File: config.mk
export PLATFORM = ihp-sg13g2
export DESIGN_NAME = branch_resolver
export DESIGN_NICKNAME = d
export VERILOG_FILES = /design/src/rtl/branch_pkg.sv /design/src/rtl/branch_meta_stage.sv /design/src/rtl/branch_resolver.sv
export SDC_FILE = /design/constraint.sdc
export NUM_CORES = 1
export LEC_CHECK = 0
export BUFFER_PORTS_ARGS = -buffer_cell sg13g2_buf_2
export CAP_MARGIN = 20
export CORE_MARGIN = 17
export CORE_UTILIZATION = 60
export CTS_CLUSTER_DIAMETER = 200
export DETAILED_ROUTE_END_ITERATION = 8
export PLACE_DENSITY = 0.86
export SYNTH_ARGS = -nofsm -noshare
export SYNTH_HDL_FRONTEND = slang
export SYNTH_SLANG_ARGS = --single-unit
File: constraint.sdc
create_clock -name clk -period 2.7 [get_ports clk]
set_input_delay 0.27 -clock clk [delete_from_list [all_inputs] [get_ports clk]]
set_output_delay 0.27 -clock clk [all_outputs]
set_load 0.01 [all_outputs]
File: src/rtl/branch_pkg.sv
// Shared types for the branch resolver: default PC width, pipeline metadata record
// and the mispredict reason code carried alongside each resolve.
package branch_pkg;

    localparam int ADDR_W_DEFAULT = 32;

    typedef struct packed {
        logic                      v;
        logic                      br;
        logic                      ptk;
        logic [ADDR_W_DEFAULT-1:0] paddr;
        logic [ADDR_W_DEFAULT-1:0] pc;
    } branch_meta_t;

    typedef enum logic [2:0] {
        NONE,
        NOT_TAKEN,
        TAKEN_MISS,
        TARGET_MISS,
        ALIAS
    } redirect_reason_e;

endpackage

File: src/rtl/branch_meta_stage.sv
// One prediction-metadata pipeline register; 1-cycle latency.
// hold keeps the contents, kill clears the record and wins over hold.
module branch_meta_stage
    import branch_pkg::*;
#(
    parameter type meta_t = branch_meta_t
) (
    input  logic  clk,
    input  logic  rst_n,
    input  logic  hold,
    input  logic  kill,
    input  meta_t d,
    output meta_t q
);

    always_ff @(posedge clk or negedge rst_n) begin
        if (!rst_n) begin
            q <= '0;
        end else if (kill) begin
            q <= '0;
        end else if (!hold) begin
            q <= d;
        end
    end

endmodule

File: src/rtl/branch_resolver.sv
// Carries fetch predictions F->D->X and resolves them against the EXEC outcome;
// outputs registered, pulse 2 edges after DECODE; stall freezes the pipe and gates resolves.
// Optional saturating hit/miss counters under BRANCH_RESOLVER_STATS_EN.
module branch_resolver
    import branch_pkg::*;
#(
    parameter int ADDR_W = ADDR_W_DEFAULT
) (
    input  logic              clk,
    input  logic              rst_n,
    input  logic              stall,
    input  logic [ADDR_W-1:0] f_pc,
    input  logic              f_predict_valid,
    input  logic [ADDR_W-1:0] f_predict_addr,
    input  logic              d_is_branch,
    input  logic              x_taken,
    input  logic [ADDR_W-1:0] x_target,
    output logic              x_predict_res,
    output logic [ADDR_W-1:0] x_train_pc,
    output logic [ADDR_W-1:0] x_train_target,
    output logic              x_redirect,
    output logic [ADDR_W-1:0] x_redirect_pc
`ifdef BRANCH_RESOLVER_STATS_EN
    ,
    output logic [31:0]       stat_hits,
    output logic [31:0]       stat_misses
`endif
);

    typedef struct packed {
        logic              v;
        logic              br;
        logic              ptk;
        logic [ADDR_W-1:0] paddr;
        logic [ADDR_W-1:0] pc;
    } meta_t;

    meta_t            d_meta, x_meta, d_next, x_next;
    redirect_reason_e reason;
    logic             train, mispredict;
    logic [ADDR_W-1:0] fix_pc;

    always_comb begin
        d_next       = '{v: 1'b1, br: 1'b0, ptk: f_predict_valid, paddr: f_predict_addr, pc: f_pc};
        x_next       = d_meta;
        x_next.br    = d_is_branch;
    end

    always_comb begin
        reason = NONE;
        train  = 1'b0;
        fix_pc = x_meta.pc + ADDR_W'(1);
        if (x_meta.v && !stall) begin
            if (x_meta.br && x_taken) begin
                train  = 1'b1;
                fix_pc = x_target;
                if (!x_meta.ptk) begin
                    reason = TAKEN_MISS;
                end else if (x_meta.paddr != x_target) begin
                    reason = TARGET_MISS;
                end
            end else if (x_meta.ptk) begin
                reason = x_meta.br ? NOT_TAKEN : ALIAS;
            end
        end
    end

    assign mispredict = (reason != NONE);

    // D is also killed the edge after a redirect: that fetch came from the stale stream.
    branch_meta_stage #(.meta_t(meta_t)) u_d_stage (
        .clk   (clk),
        .rst_n (rst_n),
        .hold  (stall),
        .kill  (mispredict || x_redirect),
        .d     (d_next),
        .q     (d_meta)
    );

    branch_meta_stage #(.meta_t(meta_t)) u_x_stage (
        .clk   (clk),
        .rst_n (rst_n),
        .hold  (stall),
        .kill  (mispredict),
        .d     (x_next),
        .q     (x_meta)
    );

    always_ff @(posedge clk or negedge rst_n) begin
        if (!rst_n) begin
            x_predict_res  <= 1'b0;
            x_train_pc     <= '0;
            x_train_target <= '0;
            x_redirect     <= 1'b0;
            x_redirect_pc  <= '0;
        end else begin
            x_predict_res  <= train;
            x_train_pc     <= train ? x_meta.pc : '0;
            x_train_target <= train ? x_target : '0;
            x_redirect     <= mispredict;
            x_redirect_pc  <= mispredict ? fix_pc : '0;
        end
    end

`ifdef BRANCH_RESOLVER_STATS_EN
    logic hit;
    assign hit = x_meta.v && !stall && x_meta.br && !mispredict;

    always_ff @(posedge clk or negedge rst_n) begin
        if (!rst_n) begin
            stat_hits   <= '0;
            stat_misses <= '0;
        end else begin
            if (hit && stat_hits != 32'hFFFF_FFFF) begin
                stat_hits <= stat_hits + 32'd1;
            end
            if (mispredict && stat_misses != 32'hFFFF_FFFF) begin
                stat_misses <= stat_misses + 32'd1;
            end
        end
    end
`else
`endif

endmodule

==> results of run 1 <==
[layer usage]
| layer | global-route usage [%] | vias up | wire [um] |
|---|---|---|---|
| Metal1 | - | 4411 | - |
| Metal2 | 30.4 | 4230 | 21300 |
| Metal3 | 20.3 | 363 | 20100 |
| Metal4 | 0.155 | 6 | 2040 |
| Metal5 | 0 | - | 56 |
[synthesized netlist by cell type (4+ instances only)]
library cell	number	area share, %
buf_2	18	0.85
buf_1	76	2.9
nand2b_1	114	5.4
xor2_1	29	2.2
and2_1	50	2.4
nor4_1	30	1.7
mux2_1	11	1.0
nor2_1	81	3.1
nor3_1	27	1.3
nand2_1	76	2.9
a221oi_1	88	6.6
inv_1	22	0.62
a21oi_1	66	3.1
xnor2_1	17	1.3
o21ai_1	51	2.4
or4_1	4	0.30
nand4_1	13	0.74
dfrbpq_1	231	59
buf_4	9	0.68
nand3_1	9	0.42
nor4_2	5	0.57
[worst register-to-register path: stages, from the launching register on]
cell and delay, ps:
dfrbpq_1 190, xor2_1 120, nor4_1 210, nand4_1 250, or4_1 410, buf_1 180, buf_1 140, buf_1 170
a221oi_1 180
[how the worst min path moves through the flow]
stage / start / to / slack (ps) / cells past startpoint
after floorplan: u_x_stage.q[31] / x_train_pc[31] / 280 / 1
after global placement: u_d_stage.q[32] / u_d_stage.q[32] / 290 / 2
after detailed placement: u_d_stage.q[32] / u_d_stage.q[32] / 290 / 2
after CTS: x_target[16] / x_train_target[16] / 140 / 2
after global routing: x_target[16] / x_train_target[16] / 130 / 2
final: x_target[16] / x_train_target[16] / 160 / 2
[area by class of cell]
cell class                 instances  area (um2)  share of cell area (%)
clock buffer                      41        1660                    7.23
clock inverter                     1        5.44                  0.0236
inverter                          22         120                   0.520
multi-input combinational        679        6890                    29.9
sequential                       231       11300                    49.2
timing repair buffer             366        3020                    13.1
[kinds of logic (layout without fill, tap and decap cells)]
logic type	count (synthesis)	in the layout	share of synthesized area, %
buf+inv	128	430	5.38
xor+xnor	46	46	3.47
flops	231	231	58.8
compound gates	205	205	12.2
mux	11	11	1.04
simple gates	417	417	19.1
[sequential cells by signal (all words and copies together) (netlist names)]
register and flops:
u_d_stage.q 66, u_x_stage.q 67, x_predict_res 1, x_redirect 1, x_redirect_pc 32, x_train_pc 32, x_train_target 32
[through the flow]
stage / total power (W) / utilization, % / hold slack (ps)
after floorplan: 0.00650 / - / 275
after global placement: 0.00700 / 68.8 / 290
after detailed placement: 0.00706 / 68.8 / 293
after CTS: 0.00999 / 74.1 / 136
after global routing: 0.0103 / 74.1 / 130
final: 0.0100 / 74.1 / 155
[layout by cell type (no fill, tap or decap)]
master / instances
dfrbpq_1: 231
buf_2: 200
buf_1: 166
nand2b_1: 114
a221oi_1: 88
nor2_1: 81
nand2_1: 76
a21oi_1: 66
o21ai_1: 51
and2_1: 50
buf_16: 32
nor4_1: 30
xor2_1: 29
nor3_1: 27
inv_1: 23
xnor2_1: 17
nand4_1: 13
mux2_1: 11
nand3_1: 9
buf_8: 9
nor4_2: 5
or4_1: 4
or2_1: 3
and4_1: 3
or3_1: 1
and3_1: 1
[power breakdown]
group          total [W]  switching (W)  internal (W)
combinational    0.00128       0.000719      0.000560
sequential       0.00579       0.000323       0.00547
clock            0.00294       0.000977       0.00196
total             0.0100        0.00202       0.00799
==> summary.md, run 1 <==
| Metric | Value |
|---|---|
| Total core area | `31000 um2` |
| Std-Cell Rows | `46` |
| R2r endpoint | `u_d_stage.q[7]` |
| Hold WC Path Type | `in2reg` |
| Resize count post-CTS | `0` |
| Max Cap Viol | `0` |
| Final setup fails | `0` |
| IO Count | `200` |
| Static Leak | `684 nW` |
| Hpwl dp | `34200 um` |
| DR iter-0 viols | `673` |
| Synth Flop Type | `dfrbpq_1` |
| CTS sink cnt | `231` |
| Synthesized netlist cell count | `1038` |
| Routed len/inst | `32.5 um` |
| Post-Syn Area | `19200 um2` |
| Launch point of the critical path | `u_x_stage.q[41]` |
| Crit. path cell count | `8` |
| First-pass GRT wire length | `64800 um` |
| Final #Nets | `1440` |
| Slowest CP cell | `or4_1` |
| Full die area | `45400 um2` |
| Share of layout cells above drive strength 1 | `18.4%` |
| CP cell instances | `xor2_1 -> nor4_1 -> nand4_1 -> or4_1 -> buf_1 -> buf_1 -> buf_1 -> a221oi_1` |
| Non-filler cells, final | `1340` |
| Avg Cell Area, Syn | `18.5 um2` |
| R2r worst-path depth | `8` |
| Worst Tran Pin Value | `449 ps` |
| CTS tree | `built` |
| Worst-case clock buffer depth | `3` |
| Post-CTS Hold Buffers | `0` |
| H-tree Lvls | `3` |
| CTS clk-pin slew, worst paths | `20 ps` |
| Post-Place Worst Slack | `577 ps` |
| Worst setup margin | `696 ps` |
| Pre-antenna DRT Iters | `5` |
| CP max FO | `8` |
| Largest delay contributor family on the critical path | `simple AND/OR/NAND/NOR gates` |
| Max-fanout violation count | `0` |
| Setup crit end | `u_d_stage.q[7]` |
| Die Y | `213 um` |
| Die X | `213 um` |
| Cell total after placement | `1298` |
| Part of the Yosys area used for sequential elements | `58.8%` |
| GRT Overall Usage | `12.5%` |
| Minimum clock period | `2000 ps` |
| Antenna Cells | `0` |
| Max Fclk | `499 MHz` |
| Worst skew pair latency | `290 ps` |
| CP dominant cell by count | `buf_1` |
| CP Data Arrival Time | `2150 ps` |
| Startpoint types | `flop` |
| Crit path kind | `reg2reg` |
| Vias per cell | `6.72` |
| Power density cells | `435 nW/um2` |
| Area delta synth->final | `19.6%` |
| Post-route DRC | `0` |
| Setup slack, reg-to-reg | `700 ps` |
| Post-Syn Nets | `1140` |
| Worst VDD drop | `8.91 mV` |
| Final Instance Area | `23000 um2` |
| Unrepaired setup endpoints after global routing | `false` |
| Setup Buffers After CTS | `0` |
| Routed vias | `9010` |
| Pin count of the biggest net entering global routing | `9` |
| Placed instance area | `21300 um2` |
| Synthesized flop and latch total | `231` |
| Initial antenna violation count | `0` |
| Gpl congestion | `0.519` |
| Netlist cell types | `26` |
| Starting density of the core | `62.0%` |
| Port buffer count | `199` |
| # fillers | `1233` |
| RR Startpoint | `u_x_stage.q[41]` |
| Worst setup EP type | `flop` |
| GRT overflow | `0` |
| Final WL | `43500 um` |
| Vias in the first global route | `8730` |
| Clock Root Buffer | `buf_8` |
| Critical Path RT | `2850 ps` |
| Hold Vio Cnt, Final | `0` |
| Period Utilization, post-route | `74.2%` |
| Outcome | `finished clean` |
| Slew headroom | `82.1%` |
| Delay of the slowest critical-path stage | `410 ps` |
| Tap cells | `0` |
| CP Buf/Inv Count | `3` |
| CTS Buf Count | `38` |
| Max Clock Skew | `11.1 ps` |
| Yosys warns | `1` |
| Number of routed nets with antenna violations | `0` |
| Final setup TNS | `0 ps` |
| Max Slew Vio Count | `0` |
Note: power is estimated with default switching activity, not from simulation.
==> run 2: changes to the inputs <==
Settings changed: CORE_UTILIZATION 60 to 56, PLACE_DENSITY 0.86 to 0.81.
Clock period 2.7 ns to 1.93 ns, I/O delays scaled along.
==> run 2 against run 1 <==
  * Largest power group unchanged
  * Clock power increased by 41%
  * Maximum frequency increased by 13%
  * Register-to-register slack got worse by 540 ps
  * Cell area increased by 1.1%
==> summary.md, run 2 (synthesis gave the netlist of run 1 again) <==
| Metric | Value |
|---|---|
| Full die area | `48100 um2 (+6.0%)` |
| Total core area | `33500 um2 (+8.0%)` |
| Hold Vio Cnt, Final | `0 (unchanged)` |
| HP Start | `x_target[14]` |
| CTS sink cnt | `231 (unchanged)` |
| PnR Total Power | `0.0141 W (+40%)` |
| Worst-case clock buffer depth | `3 (unchanged)` |
| Biggest regs | `u_x_stage.q: 67 flops, u_d_stage.q: 66 flops` |
| Final setup TNS | `0 ps (unchanged)` |
| Period Utilization, post-route | `91.9% (+18 points)` |
| Post-CTS Hold Buffers | `0 (unchanged)` |
| Hold WC Path Type | `in2reg` |
| # fillers | `1467 (+19%)` |
| Resize count post-CTS | `0 (unchanged)` |
| Cell total after placement | `1316 (+1.4%)` |
| Area delta synth->final | `20.9%` |
| CP Data Arrival Time | `1900 ps (-250 ps)` |
| Die Y | `219 um (+2.9%)` |
| Minimum clock period | `1770 ps (-231 ps)` |
| Starting density of the core | `57.4% (-4.6 points)` |
| Startpoint types | `flop` |
| Pre-antenna DRT Iters | `4 (-1)` |
| Hold endpoint | `x_train_target[14]` |
| Worst VDD drop | `11.0 mV (+24%)` |
| Outcome | `finished clean` |
| Critical Path RT | `2060 ps (-790 ps)` |
| Share of layout cells above drive strength 1 | `20.3% (+1.9 points)` |
| Crit path kind | `reg2reg` |
| Tap cells | `0 (unchanged)` |
| Hpwl dp | `34700 um (+1.5%)` |
| CTS tree | `built` |
| Post-route DRC | `0 (unchanged)` |
| CTS clk-pin slew, worst paths | `30 ps (about the same)` |
| Gpl congestion | `0.525 (+1.2%)` |
| Vias per cell | `6.56 (-2.5%)` |
| Routed len/inst | `32.4 um (-0.24%)` |
| Pin count of the biggest net entering global routing | `9 (unchanged)` |
| GRT Overall Usage | `11.9% (-0.58 points)` |
| Most frequent cells in the layout | `dfrbpq_1 (231), buf_2 (221), buf_1 (155), nand2b_1 (114), a221oi_1 (88)` |
| Max-fanout violation count | `0 (unchanged)` |
| Worst skew pair latency | `290 ps (about the same)` |
| GRT overflow | `0 (unchanged)` |
| Setup Buffers After CTS | `0 (unchanged)` |
| Routed vias | `8906 (-1.2%)` |
| Non-filler cells, final | `1358 (+1.3%)` |
| Hold Crit Depth | `2 (unchanged)` |
| Power density cells | `604 nW/um2 (+39%)` |
| Port buffer count | `199 (unchanged)` |
| Final WL | `44000 um (+1.1%)` |
| Slew headroom | `78.0% (-4.1 points)` |
| Final #Nets | `1458 (+1.3%)` |
| Largest Register | `u_x_stage.q` |
| IO Count | `200 (unchanged)` |
| Unrepaired setup endpoints after global routing | `false` |
| R2r worst-path depth | `7 (-1)` |
| Commonest non-fill, non-tap cell in the layout | `dfrbpq_1` |
| First-pass GRT wire length | `65700 um (+1.3%)` |
| Die X | `219 um (+2.9%)` |
| DR iter-0 viols | `565 (-16%)` |
| CP max FO | `8 (unchanged)` |
| H-tree Lvls | `3 (unchanged)` |
| Max Clock Skew | `9.84 ps (-1.25 ps)` |
| R2r endpoint | `u_d_stage.q[9]` |
| Max Slew Vio Count | `0 (unchanged)` |
| Static Leak | `818 nW (+20%)` |
| Worst setup EP type | `flop` |
| Initial antenna violation count | `0 (unchanged)` |
| Worst Tran Pin Value | `551 ps (+102 ps)` |
| Largest register FFs | `67 (unchanged)` |
| Vias in the first global route | `9002 (+3.1%)` |
| CTS Buf Count | `38 (unchanged)` |
| Clock Root Buffer | `buf_8` |
| Antenna Cells | `0 (unchanged)` |
| Std-Cell Rows | `48 (+4.3%)` |
| Max Cap Viol | `0 (unchanged)` |
| Number of routed nets with antenna violations | `0 (unchanged)` |
| Final setup fails | `0 (unchanged)` |
| RR Startpoint | `u_x_stage.q[53]` |
| Setup slack, reg-to-reg | `160 ps (-540 ps)` |
| Max Fclk | `564 MHz (+13%)` |
[run 2: cell types whose count changed in the layout (fill, tap and decap cells not counted)]
cell and delta:
buf_2 +21, buf_1 -11, buf_4 +6, buf_8 +2
[run 2: area by class of cell]
| type | instances | area (um2) | area share [%] |
|---|---|---|---|
| clock buffers | 41 | 1660 | 7.15 |
| repair buffers | 384 | 3260 | 14.0 |
| clock inverters | 1 | 5.44 | 0.0234 |
| flip-flops and latches | 231 | 11300 | 48.7 |
| multi-input cells | 679 | 6890 | 29.6 |
| inverters | 22 | 120 | 0.515 |
[run 2: per-stage QoR]
stage | worst slack [ps] | instance area (um2) | hold slack (ps) | util (%)
after floorplan | 546 | 19200 | 275 | -
after global placement | 101 | 21600 | 290 | 64.4
after detailed placement | 136 | 21600 | 295 | 64.4
after CTS | 208 | 23300 | 49.9 | 69.4
after global routing | 98.8 | 23300 | 39.0 | 69.4
final | 157 | 23300 | 70.3 | 69.4
[run 2: critical path: stages, from the launching register on]
cell and delay, ps:
dfrbpq_1 190, xor2_1 110, nor4_1 240, nand4_1 180, or4_1 390, buf_4 160, buf_1 130, a221oi_1 210
[run 2: power breakdown]
part / internal, W / switching, W
combinational: 0.000807 / 0.00104
sequential: 0.00765 / 0.000420
clock: 0.00275 / 0.00139
total: 0.0112 / 0.00285
[run 2: worst max path at each step]
stage                   endpoint  cells past startpoint            start
2_1_floorplan  x_redirect_pc[22]                      9   u_x_stage.q[2]
3_3_place_gp      u_d_stage.q[7]                      8     x_target[24]
3_5_place_dp      u_d_stage.q[5]                      8     x_target[24]
4_1_cts           u_d_stage.q[9]                      7  u_x_stage.q[35]
5_1_grt           u_d_stage.q[9]                      7  u_x_stage.q[35]
6_report          u_d_stage.q[9]                      7  u_x_stage.q[53]
[run 2: per-layer routing]
layer / GRT usage [%] / wire length (um)
Metal2: 28.8 / 22100
Metal4: 0.210 / 1380
Metal5: 0 / 31
Metal3: 19.4 / 20500
==> run 3: changes to the inputs <==
Settings changed: CORE_MARGIN 17 to 20, CORE_UTILIZATION 56 to 57, SYNTH_HIERARCHICAL set to 1.
==> run 3 against run 2 <==
  * Critical path type unchanged
  * Utilization is 2.0 points lower
  * Register-to-register slack better by 20 ps
  * Clock skew is 3.2 ps lower
  * Highest routed layer is now Metal4
  * Synthesized cell count is 1.1% lower
  * Combinational power is 42% lower
  * Cell area is 1.9% higher
==> summary.md, run 3 <==
| Metric | Value |
|---|---|
| Outcome | `finished clean` |
| Post-Syn Area | `20700 um2 (+7.6%)` |
| Largest Register | `u_x_stage/q` |
| Die Y | `231 um (+5.1%)` |
| Commonest non-fill, non-tap cell in the layout | `dfrbpq_1` |
| Slowest CP cell | `nor4_1` |
| CTS sink cnt | `231 (unchanged)` |
| Yosys warns | `5 (+4)` |
| Clock Root Buffer | `buf_8` |
| Worst setup EP type | `flop` |
| Slew headroom | `85.7% (+7.7 points)` |
| Starting density of the core | `58.8% (+1.4 points)` |
| Setup crit end | `u_d_stage/q[27]` |
| WL Metal2 | `21700 um (-1.7%)` |
| GRT overflow | `0 (unchanged)` |
| Post-Place Worst Slack | `163 ps (+27.5 ps)` |
| CP cell instances | `xor2_1 -> nor4_1 -> nand4_1 -> nor3_1 -> o21ai_1 -> buf_4 -> buf_1 -> a21oi_1` |
| Crit path kind | `reg2reg` |
| Max Cap Viol | `0 (unchanged)` |
| Metal3 wire len | `17900 um (-13%)` |
| Worst setup margin | `174 ps (+17.0 ps)` |
| Final WL | `40400 um (-8.3%)` |
| Startpoint types | `flop` |
| CTS Buf Count | `38 (unchanged)` |
| Hold Crit Depth | `2 (unchanged)` |
| Initial antenna violation count | `0 (unchanged)` |
| Resize count post-CTS | `0 (unchanged)` |
| Pre-antenna DRT Iters | `4 (unchanged)` |
| Vias in the first global route | `8392 (-6.8%)` |
| Period Utilization, post-route | `91.0% (-0.88 points)` |
| Most frequent cells in the layout | `dfrbpq_1 (231), buf_2 (209), nand2b_1 (134), buf_1 (131)` |
| Power density cells | `529 nW/um2 (-12%)` |
| Gpl congestion | `0.602 (+15%)` |
| CTS clk-pin slew, worst paths | `30 ps (about the same)` |
| Avg Cell Area, Syn | `20.2 um2 (+8.7%)` |
| Minimum clock period | `1760 ps (-17.0 ps)` |
| Worst Tran Pin Value | `358 ps (-193 ps)` |
| Hold Vio Cnt, Final | `0 (unchanged)` |
| Antenna Cells | `0 (unchanged)` |
| CP max FO | `8 (unchanged)` |
| Post-layout util | `67.3% (-2.0 points)` |
| First-pass GRT wire length | `61300 um (-6.7%)` |
| Share of layout cells above drive strength 1 | `37.9% (+18 points)` |
| Max-fanout violation count | `0 (unchanged)` |
| RR Startpoint | `u_x_stage/q[36]` |
| CP Data Arrival Time | `1910 ps (about the same)` |
| Max Slew Vio Count | `0 (unchanged)` |
| Post-route DRC | `0 (unchanged)` |
| Final setup TNS | `0 ps (unchanged)` |
| DR iter-0 viols | `445 (-21%)` |
| Synthesized netlist cell count | `1027 (-1.1%)` |
| Std-Cell Rows | `49 (+2.1%)` |
| Register Area | `11300 um2 (unchanged)` |
| Setup Buffers After CTS | `0 (unchanged)` |
| Unrepaired setup endpoints after global routing | `false` |
| Number of routed nets with antenna violations | `0 (unchanged)` |
| Vias per cell | `6.00 (-8.6%)` |
| # fillers | `1606 (+9.5%)` |
| Setup slack, reg-to-reg | `170 ps (+20 ps)` |
| R2r endpoint | `u_d_stage/q[27]` |
| H-tree Lvls | `3 (unchanged)` |
| Hpwl dp | `32200 um (-7.3%)` |
| Max Fclk | `570 MHz (+0.97%)` |
| IO Count | `200 (unchanged)` |
| Biggest regs | `u_x_stage/q: 67 flops, u_d_stage/q: 66 flops` |
| Tap cells | `0 (unchanged)` |
| Final #Nets | `1436 (-1.5%)` |
| WL Metal4 | `798 um (-42%)` |
| Routed vias | `8010 (-10%)` |
| Worst skew pair latency | `290 ps (about the same)` |
| Area delta synth->final | `14.5%` |
| Multi-input gate area | `7710 um2 (+12%)` |
| GRT Overall Usage | `9.85% (-2.0 points)` |
| Pin count of the biggest net entering global routing | `9 (unchanged)` |
| Max Clock Skew | `6.67 ps (-3.18 ps)` |
| Post-CTS Hold Buffers | `0 (unchanged)` |
| R2r worst-path depth | `8 (+1)` |
| Critical Path RT | `2090 ps (+30 ps)` |
| CTS tree | `built` |
| Total core area | `35200 um2 (+5.0%)` |
| Largest register FFs | `67 (unchanged)` |
| Post-Syn Nets | `1129 (-0.96%)` |
| Delay of the slowest critical-path stage | `300 ps (-90 ps)` |
| Final setup fails | `0 (unchanged)` |
| Full die area | `53200 um2 (+10%)` |
| Port buffer count | `199 (unchanged)` |
| Hold WC Path Type | `in2reg` |
| Static Leak | `898 nW (+9.8%)` |
| Worst-case clock buffer depth | `3 (unchanged)` |
| Die X | `231 um (+5.1%)` |
| Launch point of the critical path | `u_x_stage/q[36]` |
| Worst VDD drop | `8.59 mV (-22%)` |
| Routed len/inst | `30.2 um (-6.8%)` |
-- run 3: cell count changes in the layout (fill, tap and decap cells not counted), sizes merged, moves of 5 or more --
cell,before,now
nand2,76,142
o21ai,51,10
nor4,35,27
a221oi,88,2
xnor2,17,11
xor2,29,34
nor3,27,35
and2,50,70
a21oi,66,153
nor2,81,36
inv,23,15
buf,425,386
nand2b,114,134
-- run 3: cell type report --
cell class | instances | area share [%]
clock inverters | 1 | 0.0230
multi-input cells | 703 | 32.5
flip-flops and latches | 231 | 47.7
inverters | 14 | 0.329
repair buffers | 345 | 12.4
clock buffers | 41 | 7.02
tie cells | 1 | 0.0306
-- run 3: worst min path at each step --
stage,slack (ps),start,endpoint
2_1_floorplan,270,u_x_stage/q[31],u_x_stage/q[31]
3_3_place_gp,280,u_d_stage/q[66],u_x_stage/q[66]
3_5_place_dp,290,u_d_stage/q[50],u_d_stage/q[50]
4_1_cts,60,x_target[1],x_train_target[1]
5_1_grt,60,x_target[1],x_train_target[1]
6_report,80,x_target[1],x_train_target[1]
-- run 3: through the flow --
stage / hold slack (ps) / std cells / total power (W) / cell area (um2)
after floorplan: 273 / 1027 / 0.00813 / 20700
after global placement: 285 / 1294 / 0.00841 / 22000
after detailed placement: 291 / 1294 / 0.00845 / 22000
after CTS: 59.6 / 1336 / 0.0126 / 23700
after global routing: 57.5 / 1336 / 0.0129 / 23700
final: 80.6 / 1336 / 0.0125 / 23700
-- run 3: routing by layer --
layer | part of all wire, % | vias to the layer above | global-route usage, %
Metal3 | 44 | 131 | 15.7
Metal2 | 54 | 3668 | 24.6
Metal5 | 0 | - | 0
Metal1 | - | 4211 | -
Metal4 | 2.0 | 0 | 0.114
-- run 3: critical path: cells and delay by family, from the launching register on --
family          cells  cell delay, ps
xor+xnor            1             150
simple gates        3             720
compound gates      2             230
flops               1             190
buf+inv             2             320
-- run 3: power by group --
group	switching [W]	internal, W
clock network	0.00138	0.00275
logic	0.000572	0.000508
registers	0.000287	0.00705
total	0.00224	0.0103
